==> config.mk <==
export PLATFORM = asap7
export DESIGN_NAME = maxpool_stream
export DESIGN_NICKNAME = d
export VERILOG_FILES = /design/src/rtl/maxpool_stream.sv
export SDC_FILE = /design/constraint.sdc
export NUM_CORES = 1
export LEC_CHECK = 0
export ABC_AREA = 1
export ABC_CLOCK_PERIOD_IN_PS = 828
export BUFFER_PORTS_ARGS = -buffer_cell BUFx2_ASAP7_75t_R
export CORE_MARGIN = 1.5
export CORE_UTILIZATION = 28
export CORNER = TC
export CTS_BUF_LIST = BUFx4_ASAP7_75t_R
export CTS_CLUSTER_DIAMETER = 50
export DETAILED_ROUTE_END_ITERATION = 10
export GPL_TIMING_DRIVEN = 0
export SYNTH_ARGS = -nofsm -noshare
export SYNTH_HDL_FRONTEND = slang
export SYNTH_SLANG_ARGS = --single-unit
==> constraint.sdc <==
# times in ps, capacitances in fF
create_clock -name clk -period 828 [get_ports clk]
set_input_delay 41.4 -clock clk [delete_from_list [all_inputs] [get_ports clk]]
set_output_delay 41.4 -clock clk [all_outputs]
set_load 0.5 [all_outputs]
==> src/rtl/maxpool_stream.sv <==
// maxpool_stream: streaming signed max-pooling over fixed-length vectors, one result per window.
module maxpool_stream #(
  parameter int WIDTH = 8,
  parameter int LENY  = 5,
  parameter int POOL  = 2
) (
  input  logic             clk,
  input  logic             reset,
  input  logic [WIDTH-1:0] s_data_in,
  input  logic             s_valid,
  output logic             s_ready,
  output logic [WIDTH-1:0] m_data_out,
  output logic             m_valid,
  input  logic             m_ready
);
  localparam int IW = LENY > 1 ? $clog2(LENY) : 1;
  localparam int PW = POOL > 1 ? $clog2(POOL) : 1;
  localparam logic [IW-1:0] ILAST = IW'(LENY - 1);
  localparam logic [PW-1:0] WLAST = PW'(POOL - 1);
  logic [IW-1:0]    idx_q, idx_d;
  logic [PW-1:0]    win_q, win_d;
  logic [WIDTH-1:0] max_q, max_d, m_data_q, m_data_d, cand;
  logic             m_valid_q, m_valid_d, acc, last_idx, close;
  assign s_ready    = (~m_valid_q | m_ready) & ~reset;
  assign m_valid    = m_valid_q;
  assign m_data_out = m_data_q;
  // Window bookkeeping: running max, counters, and the output register that refills without a bubble.
  always_comb begin
    acc       = s_valid & s_ready;
    last_idx  = idx_q == ILAST;
    close     = (win_q == WLAST) | last_idx;
    cand      = (win_q == '0 || $signed(s_data_in) > $signed(max_q)) ? s_data_in : max_q;
    idx_d     = reset ? '0 : acc ? (last_idx ? '0 : idx_q + 1'b1) : idx_q;
    win_d     = reset ? '0 : acc ? (close ? '0 : win_q + 1'b1) : win_q;
    max_d     = reset ? '0 : acc ? cand : max_q;
    m_valid_d = reset ? 1'b0 : (acc & close) ? 1'b1 : (m_ready ? 1'b0 : m_valid_q);
    m_data_d  = reset ? '0 : (acc & close) ? cand : m_data_q;
  end
  // State register.
  always_ff @(posedge clk) begin
    idx_q     <= idx_d;
    win_q     <= win_d;
    max_q     <= max_d;
    m_valid_q <= m_valid_d;
    m_data_q  <= m_data_d;
  end
endmodule

# Yosys cells after proc, flatten, opt, wreduce, memory -nomap -nowiden
# Cells that the tools add are included.
[op_classes] n_addsub=2 bitwise_logic=8 div_mod_pow=0 n_eq_ne=1 shift=0 n_lt_le_gt_ge=1 n_mul=0 reduce_logical=2 muxes=5
[ops] operator="8-bit > comparator" count=1
[ops] operator="8-bit two-way mux" count=1
[ops] operator="3-bit by 1-bit adder with 3-bit output (second input constant)" count=1
[ops] operator="1-bit AND" count=3
[ops] operator="3-bit equality test (second input constant)" count=1
[ops] operator="1-bit two-way mux" count=3
[ops] operator="3-bit two-way mux" count=1
[ops] operator="1-bit inverter" count=3
[ops] operator="1-bit bitwise OR" count=2
[ops] operator="2-bit nonzero test" count=1
[ops] operator="1-bit adder (second input constant)" count=1
[ops] operator="1-bit logical OR" count=1
[word_totals] wordCells=24 reg_bits=21 ram_bits=0 out_inout_bits=10 inputBits=12 memories=0 latchBits=0 mem_bits_ro=0

# Depth between registers and ports, before layout
# Gate-level depths: netlist of run 1.
[depth] depth_word=6 depth_mapped=10 mapped_depth_nobuf=10

# Least setup slack after synthesis of run 1
# OpenSTA, ideal clock, no wires.
[synth_timing] path_type="register -> register" start="reg max_q[2]" end="reg m_data_q[0] (netlist: m_data_out[0])" arrival_time_ps=248.8 required_time_ps=807.1 slack_ps=558.3 stages_incl_launch_ff=11 setup_time_ps=20.9 path_buffers=0 period_less_slack_ps=269.7 cell_sequence="DFFHQNx1 NOR2x1 INVx1 NAND2x1 NOR2x1 NAND2x1 OAI21x1 OAI21x1 NAND2x1 NAND2x1 AOI21x1"
[synth_via] elab_chain_len=3
[synth_lines] element="start, declared" line="22" text="logic [WIDTH-1:0] max_q, max_d, m_data_q, m_data_d, cand;"
[synth_lines] element="start signal, assigned" line="43" text="max_q <= max_d;"
[synth_lines] element="8-bit > comparator" line="32" text="cand = (win_q == '0 || $signed(s_data_in) > $signed(max_q)) ? s_data_in : max_q;"
[synth_lines] element="1-bit logical OR" line="32"
[synth_lines] element="8-bit two-way mux" line="32"
[synth_lines] element="end signal, assigned" line="45" text="m_data_q <= m_data_d;"
[synth_lines] element="end, declared" line="22"
# Every way passes these cells.
# A chain may end at the register's enable or synchronous reset.

# Worst setup path in the final report of run 1
[layout_timing] start="reg max_q[2]" end="reg m_data_q[6] (netlist: m_data_out[6])"
# Same word-level chain as after synthesis.

==> results of run 1 <==
cells by family (layout without fill, tap and decap cells):
family	Yosys count	after routing	share of synthesized area [%]
xor gates and xnor gates	9	9	6.86
AOI/OAI and AO/OA	54	54	27.2
DFF	21	21	28.8
buffers and inverters	38	62	9.54
and+or+nand+nor	65	65	27.6
registers in the layout, summed over array words and instances, names as in the netlist:
| name | cells |
|---|---|
| max_q | 8 |
| m_valid | 1 |
| win_q | 1 |
| m_data_out | 8 |
| idx_q | 3 |
routing by layer:
| layer | part of all wire, % | global-route usage, % | routed length (um) |
|---|---|---|---|
| M2 | 44 | 7.63 | 158 |
| M3 | 44 | 5.88 | 158 |
| M4 | 7.0 | 1.23 | 25 |
| M5 | 3.9 | 1.30 | 14 |
| M6 | 0 | 0 | 0 |
| M7 | 0 | 0 | 0 |
report_power, final:
| part | internal (W) | switching, W |
|---|---|---|
| sequential | 0.0000320 | 0.00000186 |
| clock | 0.00000871 | 0.00000912 |
| combinational | 0.00000918 | 0.0000123 |
worst max-delay path: cells and delay by family (launching register included):
| family | cells | cell delay, ps |
|---|---|---|
| AOI/OAI and AO/OA | 3 | 63 |
| and+or+nand+nor | 6 | 110 |
| DFF | 1 | 75 |
| buffers and inverters | 1 | 24 |
cells in the final DEF (no fill, tap or decap), types with 5 or more instances in the layout:
cell type and count:
AND2x2 5, AO21x1 20, AOI21x1 21, BUFx2 22, DFFHQNx1 21, INVx1 30, NAND2x1 38, NOR2x1 18
OAI21x1 7, XNOR2x2 5
Yosys cell counts (3+ instances only):
cell type / n / area share (%)
OA211x2: 4 / 2.2
DFFHQNx1: 21 / 29
AOI21x1: 21 / 12
OAI21x1: 7 / 3.8
XOR2x2: 3 / 2.3
NOR2x1: 18 / 7.4
INVx1: 30 / 6.2
AND2x2: 5 / 2.1
NAND2x1: 38 / 16
AO21x1: 20 / 8.2
XNOR2x2: 5 / 3.8
final timing paths:
check / end / slack, ps / cells after the start
worst max-delay path: m_data_out[6] / 542 / 10
worst min-delay path: m_valid / 17 / 3
worst max register to register: m_data_out[6] / 542 / 10
worst min register to register: m_data_out[0] / 66 / 2
through the flow:
stage	setup WS, ps	utilization, %	hold WS, ps
2_1_floorplan	558	-	57.8
3_3_place_gp	540	33.7	66.3
3_5_place_dp	538	33.7	66.5
4_1_cts	540	34.2	16.8
5_1_grt	523	34.2	16.9
6_report	542	34.2	17.2
layout make-up:
cell class / instances / area (um^2)
timing repair buffer: 20 / 1.46
inverter: 32 / 1.44
buffer: 6 / 0.583
tap: 62 / 1.81
fill: 389 / 47.9
sequential: 21 / 6.12
multi-input combinational: 128 / 13.1
clock buffer: 4 / 0.408
==> results.py, run 1 <==
metrics = {
    "critical_path": {
        "crit_path_cells": "NOR2x1 -> INVx1 -> NAND2x1 -> NOR2x1 -> NAND2x1 -> OAI21x1 -> OAI21x1 -> NAND2x1 -> NAND2x1 -> AOI21x1",
        "worst_setup_path_end_kind": "flip-flop",
        "max_stage_delay_ps": 75,
        "worstSetupStartpoint": "max_q[2]",
        "worstPathArrival_ps": 326,
        "critPathMostFrequentCell": "NAND2x1",
        "critical_path.slowest_cell": "DFFHQNx1",
        "worst_path_class_setup": "reg -> reg",
        "worst_setup_path_start_kind": "flip-flop",
        "regToRegStartpoint": "max_q[2]",
        "critPathRequiredTime_ps": 868,
        "crit_path_max_fanout": 8,
    },
    "cts": {
        "ctsLongestPathBuffers": 2,
        "cts_post_setup_buffers_inserted": 0,
        "tritoncts.num_buffers": 3,
        "clock_tree_from_tritoncts": "built",
        "ctsHoldBuffers": 0,
        "cts_num_sinks": 21,
        "cts.reportedPaths.clkPinSlew_ps": 23,
        "cts_root_buffer": "BUFx4",
        "cts_repair_resize_count": 0,
        "number_of_h_tree_levels": 1,
        "clk-insertion-delay-late_ps": 52,
    },
    "run_status": {
        "status": "completed",
    },
    "power": {
        "ir_worst_vdd_mv": 0.590,
        "power_per_standard_cell_area_nw_per_um2": 2940,
        "p_leak_nw": 19.5,
        "post-layout-total-power_w": 0.0000732,
    },
    "final_layout": {
        "share_of_cells_above_drive_strength_1_pct": 24.6,
        "antenna-diode-count": 0,
        "layout.cell_area.non_filler_um2": 24.9,
        "area.growth.synth_to_final_pct": 17.3,
        "fin_cells": 273,
        "nNetsFinal": 224,
    },
    "sta": {
        "layout_worst_path_cycle_share_pct": 34.5,
        "setup_total_negative_slack_ps": 0,
        "slew_headroom_pct": 73.1,
        "maxSlewViolCount": 0,
        "finalHoldViolCount": 0,
        "setup_viol": 0,
        "skew_ps": 2.43,
        "rsz0062_at_grt": "false",
        "max_freq_mhz": 3500,
        "max_slew.worst_pin.slew_ps": 86.1,
        "layout_min_cycle_time_ps": 286,
    },
    "placed_design": {
        "dpl_cell_area_um2": 24.5,
        "place_hpwl_um": 294,
        "finalWeightedCongestion": 0.506,
        "io_buffers": 20,
        "dpl.cell_count": 269,
    },
    "synth": {
        "synth_warnings": 1,
        "postSynth.topFlopCell": "DFFHQNx1",
        "synth_seq_cells": 21,
        "postSynth.asyncResetShare_pct": 0,
        "synth_seq_area_share_pct": 28.8,
        "mappedNetlistArea_um2": 21.2,
        "ys_types": 24,
        "mappedNetlistNets": 199,
        "synth_cells": 187,
        "syn_area_per_cell_um2": 0.114,
    },
    "floorplan": {
        "dieHeight_um": 11.7,
        "fp-row-count": 31,
        "core-area_um2": 72.8,
        "start_util_pct": 29.2,
        "io-pin-count": 22,
        "die_w_um": 11.7,
        "dieArea_um2": 137,
    },
    "worst_hold_path": {
        "hp-class": "in -> reg",
        "timing.hold.worst.start": "m_ready",
    },
    "drt": {
        "detail_route_antenna_nets": 0,
        "drt_pre_antenna_iters": 2,
        "post_drt_via_cell_ratio": 5.22,
        "via_count": 1425,
        "wl_per_cell_um": 1.31,
        "route.final.wire_length_um": 357,
        "drc_errors": 0,
        "first_iter_violations": 34,
    },
    "global_routing": {
        "grt_start_max_net_pins": 12,
        "grt-ovfl-total": 0,
        "grt.total_usage_pct": 3.28,
        "number_of_global_route_vias_before_repair": 1336,
        "wire_length_of_the_first_global_routing_pass_um": 599,
    },
    "job": {
        "drv_cap": 0,
    },
}
No activity file was read; power rests on OpenSTA's default activity.
==> inputs of run 2 (changes only) <==
- ABC_CLOCK_PERIOD_IN_PS: 828 -> 280
- clock period: 828 -> 280 ps (I/O delays scaled with it)
==> results.py, run 2 (synthesized netlist as in run 1, its figures left out) <==
metrics = {
    "run_status": {
        "status": "completed",
    },
    "critical_path": {
        "worst_setup_path_start_kind": "flip-flop",
        "critical_path_depth": 10,
        "critical_path.top_delay_family": "simple AND/OR/NAND/NOR gates",
        "worstSetupStartpoint": "max_q[5]",
        "regToRegStartpoint": "max_q[5]",
        "crit_path_max_fanout": 8,
        "worst_r2r_path_depth": 10,
        "critPathMostFrequentCell": "NAND2x1",
        "crit_buf_inv": 1,
        "worst_path_class_setup": "reg -> reg",
        "regToRegSetupSlack_ps": 11,
        "max_stage_delay_ps": 72,
        "worstPathArrival_ps": 310,
        "critPathRequiredTime_ps": 321,
        "critical_path.reg2reg.endpoint": "m_data_out[0]",
        "critical_path.slowest_cell": "DFFHQNx2",
        "worst_setup_path_end_kind": "flip-flop",
        "crit_path_cells": "XOR2x2 -> NAND2x2 -> NOR2x1 -> NOR2x1 -> NAND2x1 -> AOI21x1 -> BUFx6f -> NAND2x1 -> NAND2x1 -> AOI21x1",
    },
    "drt": {
        "drt_pre_antenna_iters": 2,
        "post_drt_via_cell_ratio": 5.18,
        "first_iter_violations": 39,
        "route.final.wire_length_um": 368,
        "wl_per_cell_um": 1.31,
        "via_count": 1456,
        "detail_route_antenna_nets": 0,
        "drc_errors": 0,
    },
    "placed_design": {
        "place_hpwl_um": 294,
        "finalWeightedCongestion": 0.506,
        "dpl_cell_area_um2": 24.5,
        "io_buffers": 20,
    },
    "sta": {
        "max_freq_mhz": 3710,
        "setup_viol": 0,
        "hold-worst-slack_ps": 5.36,
        "rsz0062_at_grt": "true",
        "max_slew.worst_pin.slew_ps": 58.6,
        "maxSlewViolCount": 0,
        "skew_ps": 2.30,
        "layout_worst_path_cycle_share_pct": 96.2,
        "finalHoldViolCount": 0,
        "slew_headroom_pct": 81.7,
        "layout_min_cycle_time_ps": 269,
    },
    "global_routing": {
        "grt-ovfl-total": 0,
        "grt.total_usage_pct": 3.32,
        "wire_length_of_the_first_global_routing_pass_um": 605,
        "grt_start_max_net_pins": 12,
        "number_of_global_route_vias_before_repair": 1365,
    },
    "worst_hold_path": {
        "timing.hold.worst_path_depth": 4,
        "min_to": "m_valid",
        "hp-class": "in -> reg",
        "timing.hold.worst.start": "m_ready",
    },
    "final_layout": {
        "final_core_util_pct": 35.4,
        "leading_cell_type_in_the_layout_fill_and_taps_excluded": "NAND2x1",
        "antenna-diode-count": 0,
        "share_of_cells_above_drive_strength_1_pct": 28.3,
        "nNetsFinal": 232,
        "final_cell_mix": "NAND2x1, INVx1, BUFx2",
        "area.growth.synth_to_final_pct": 21.1,
        "layout.cell_area.non_filler_um2": 25.7,
    },
    "floorplan": {
        "io-pin-count": 22,
        "dieArea_um2": 137,
        "fp-row-count": 31,
        "core-area_um2": 72.8,
        "dieHeight_um": 11.7,
        "start_util_pct": 29.2,
        "die_w_um": 11.7,
    },
    "cts": {
        "ctsLongestPathBuffers": 2,
        "number_of_h_tree_levels": 1,
        "clock_tree_from_tritoncts": "built",
        "cts_num_sinks": 21,
        "cts_root_buffer": "BUFx4",
        "tritoncts.num_buffers": 3,
        "clk-insertion-delay-late_ps": 52,
        "cts.reportedPaths.clkPinSlew_ps": 23,
    },
    "power": {
        "ir_worst_vdd_mv": 1.77,
        "power_per_standard_cell_area_nw_per_um2": 8570,
        "p_leak_nw": 21.0,
    },
    "job": {
        "drv_cap": 0,
    },
}
==> run 2: cell count changes in the layout (fill, tap and decap cells not counted) <==
cell | previous run | this run
BUFx2 | 22 | 24
DFFHQNx1 | 21 | 19
BUFx3 | 2 | 6
DFFHQNx2 | 0 | 2
BUFx6f | 1 | 3
==> run 2: worst register-to-register path, stage by stage, from the launching register on <==
cell	delay (ps)
DFFHQNx2	72
XOR2x2	44
NAND2x2	15
NOR2x1	14
NOR2x1	12
NAND2x1	17
AOI21x1	14
BUFx6f	24
NAND2x1	15
NAND2x1	17
AOI21x1	14
==> run 2: timing repair <==
item | 4_1_cts | 5_1_grt
resized for setup | 0 | 2
endpoints found under the setup margin | 16 | 12
hold endpoints to repair | 7 | 0
pin swaps | 2 | 1
hold buffers | 2 | 0
setup buffers | 5 | 1
==> run 2: layer usage <==
| layer | track usage (%) | wire [um] |
|---|---|---|
| M4 | 1.17 | 25 |
| M6 | 0 | 0 |
| M2 | 7.68 | 163 |
| M5 | 1.30 | 14 |
| M7 | 0 | 0 |
| M3 | 6.08 | 164 |
==> run 2: worst max-delay path by stage <==
stage                         end  slack [ps]
floorplan           m_data_out[0]          10
global placement    m_data_out[7]          -8
detailed placement  m_data_out[3]         -10
CTS                 m_data_out[0]           8
global route        m_data_out[0]        -0.3
finish              m_data_out[0]          11
==> run 2: power breakdown <==
part	internal (W)	switching (W)
registers	0.0000949	0.00000509
clock network	0.0000258	0.0000273
logic	0.0000301	0.0000375
==> run 2: through the flow <==
step           TNS (ps)  total power (W)  setup WS [ps]  std cells
3_5_place_dp       -139         0.000168          -9.74        269
4_1_cts               0         0.000221           7.53        280
2_1_floorplan         0         0.000157           10.3        187
3_3_place_gp       -113         0.000167          -8.13        269
5_1_grt          -0.270         0.000228         -0.270        281
6_report              0         0.000221           10.6        281
==> run 2: final cells by class <==
| cell class | instances | area [um^2] |
|---|---|---|
| repair buffers | 28 | 2.25 |
| fillers | 385 | 47.0 |
| plain buffers | 6 | 0.583 |
| inverters | 32 | 1.44 |
| flip-flops and latches | 21 | 6.15 |
| clock buffers | 4 | 0.408 |
| well taps | 62 | 1.81 |
| multi-input cells | 128 | 13.1 |
==> inputs of run 3 (changes only) <==
- ABC_CLOCK_PERIOD_IN_PS: 280 -> 290
- clock period: 280 -> 290 ps (I/O delays scaled with it)
==> results.py, run 3 (synthesized netlist as in run 1, its figures left out) <==
metrics = {
    "floorplan": {
        "dieHeight_um": 11.7,
        "fp-row-count": 31,
        "start_util_pct": 29.2,
        "die_w_um": 11.7,
        "io-pin-count": 22,
        "dieArea_um2": 137,
        "core-area_um2": 72.8,
    },
    "critical_path": {
        "critPathMostFrequentCell": "NAND2x1",
        "worst_r2r_path_depth": 10,
        "crit_buf_inv": 1,
        "critPathRequiredTime_ps": 331,
        "worst_setup_path_start_kind": "flip-flop",
        "crit_path_max_fanout": 8,
        "critical_path.slowest_cell": "DFFHQNx1",
        "worstPathArrival_ps": 313,
        "worst_path_class_setup": "reg -> reg",
        "crit_path_cells": "XOR2x2 -> NAND2x2 -> NOR2x1 -> NOR2x1 -> NAND2x1 -> AOI21x1 -> BUFx6f -> NAND2x1 -> NAND2x1 -> AOI21x1",
        "critical_path.top_delay_family": "simple AND/OR/NAND/NOR gates",
        "critical_path_depth": 10,
        "worst_setup_path_end_kind": "flip-flop",
        "max_stage_delay_ps": 73,
        "worstSetupStartpoint": "max_q[5]",
        "regToRegStartpoint": "max_q[5]",
    },
    "sta": {
        "slew_headroom_pct": 81.5,
        "maxSlewViolCount": 0,
        "hold-worst-slack_ps": 5.91,
        "layout_worst_path_cycle_share_pct": 93.8,
        "rsz0062_at_grt": "false",
        "max_slew.worst_pin.slew_ps": 59.2,
        "setup_viol": 0,
        "finalHoldViolCount": 0,
        "setup_total_negative_slack_ps": 0,
        "max_freq_mhz": 3680,
        "layout_min_cycle_time_ps": 272,
        "skew_ps": 2.25,
    },
    "final_layout": {
        "share_of_cells_above_drive_strength_1_pct": 26.7,
        "final_cell_mix": "NAND2x1, INVx1, BUFx2",
        "nNetsFinal": 230,
        "multi_input_area_um2": 13.1,
        "leading_cell_type_in_the_layout_fill_and_taps_excluded": "NAND2x1",
        "antenna-diode-count": 0,
        "area.growth.synth_to_final_pct": 20.2,
        "layout.filler_cells": 394,
        "seq_area_um2": 6.12,
    },
    "cts": {
        "tritoncts.num_buffers": 3,
        "clk-insertion-delay-late_ps": 52,
        "ctsLongestPathBuffers": 2,
        "cts_num_sinks": 21,
        "number_of_h_tree_levels": 1,
        "clock_tree_from_tritoncts": "built",
        "cts_repair_resize_count": 0,
        "cts_root_buffer": "BUFx4",
        "cts.reportedPaths.clkPinSlew_ps": 23,
    },
    "global_routing": {
        "grt_start_max_net_pins": 12,
        "wire_length_of_the_first_global_routing_pass_um": 600,
        "number_of_global_route_vias_before_repair": 1345,
        "grt.total_usage_pct": 3.28,
        "grt-ovfl-total": 0,
    },
    "placed_design": {
        "place_hpwl_um": 294,
        "io_buffers": 20,
        "finalWeightedCongestion": 0.506,
    },
    "worst_hold_path": {
        "timing.hold.worst_path_depth": 4,
        "timing.hold.worst.start": "m_ready",
        "hp-class": "in -> reg",
    },
    "drt": {
        "detail_route_antenna_nets": 0,
        "drc_errors": 0,
        "first_iter_violations": 36,
        "via_count": 1450,
        "post_drt_via_cell_ratio": 5.20,
        "wl_per_cell_um": 1.32,
        "route.final.wire_length_um": 369,
        "drt_pre_antenna_iters": 2,
    },
    "job": {
        "drv_cap": 0,
    },
    "power": {
        "p_leak_nw": 20.6,
        "ir_worst_vdd_mv": 1.71,
        "power_per_standard_cell_area_nw_per_um2": 8300,
        "post-layout-total-power_w": 0.000212,
    },
    "run_status": {
        "status": "completed",
    },
}
[run 3: cell types whose count changed in the layout (fill, tap and decap cells not counted)]
cell / before / now
DFFHQNx1: 19 / 21
BUFx3: 6 / 4
DFFHQNx2: 2 / 0
[run 3: path summary, 6_finish.rpt]
path | to | slack [ps]
max | m_data_out[0] | 18
min | m_valid | 6
max reg2reg | m_data_out[0] | 18
min reg2reg | m_data_out[0] | 66
[run 3: layout make-up]
class / instances / share of cell area [%]
Multi-Input combinational cell: 128 / 51.3
Sequential cell: 21 / 24.0
Timing Repair Buffer: 26 / 8.11
Tap cell: 62 / 7.08
Inverter: 32 / 5.65
Buffer: 6 / 2.28
Clock buffer: 4 / 1.60
[run 3: where the power goes]
part | switching, W | internal, W | leakage (nW)
logic | 0.0000359 | 0.0000283 | 15.4
clock network | 0.0000263 | 0.0000249 | 0.477
registers | 0.00000505 | 0.0000914 | 4.69
total | 0.0000673 | 0.000145 | 20.6
[run 3: routing by layer]
metal  track usage [%]  wire (um)  vias up  part of all wire [%]
M1                   -          -      642                     -
M2                7.63        162      747                    44
M3                5.94        166       42                    45
M4                1.17         24       19                   6.5
M5                1.30         14        0                   3.8
M6                   0          0        0                     0
M7                   0          0        -                     0
[run 3: what timing repair did]
item	in CTS	in global routing
endpoints found under the hold margin	7	0
hold buffers	2	0
setup buffers	0	4
setup endpoints to repair	0	16
[run 3: worst reg2reg max path, stage by stage, from the launching register on]
cell and delay [ps]:
DFFHQNx1 73, XOR2x2 46, NAND2x2 15, NOR2x1 14
NOR2x1 12, NAND2x1 17, AOI21x1 14, BUFx6f 24
NAND2x1 14, NAND2x1 17, AOI21x1 14
[run 3: through the flow]
stage	util (%)	cell area, um^2	std cells	worst slack [ps]
4_1_cts	34.4	25.1	275	1.92
6_report	35.1	25.5	279	17.9
3_5_place_dp	33.7	24.5	269	0.262
2_1_floorplan	-	21.2	187	20.3
5_1_grt	35.1	25.5	279	5.53
3_3_place_gp	33.7	24.5	269	1.87
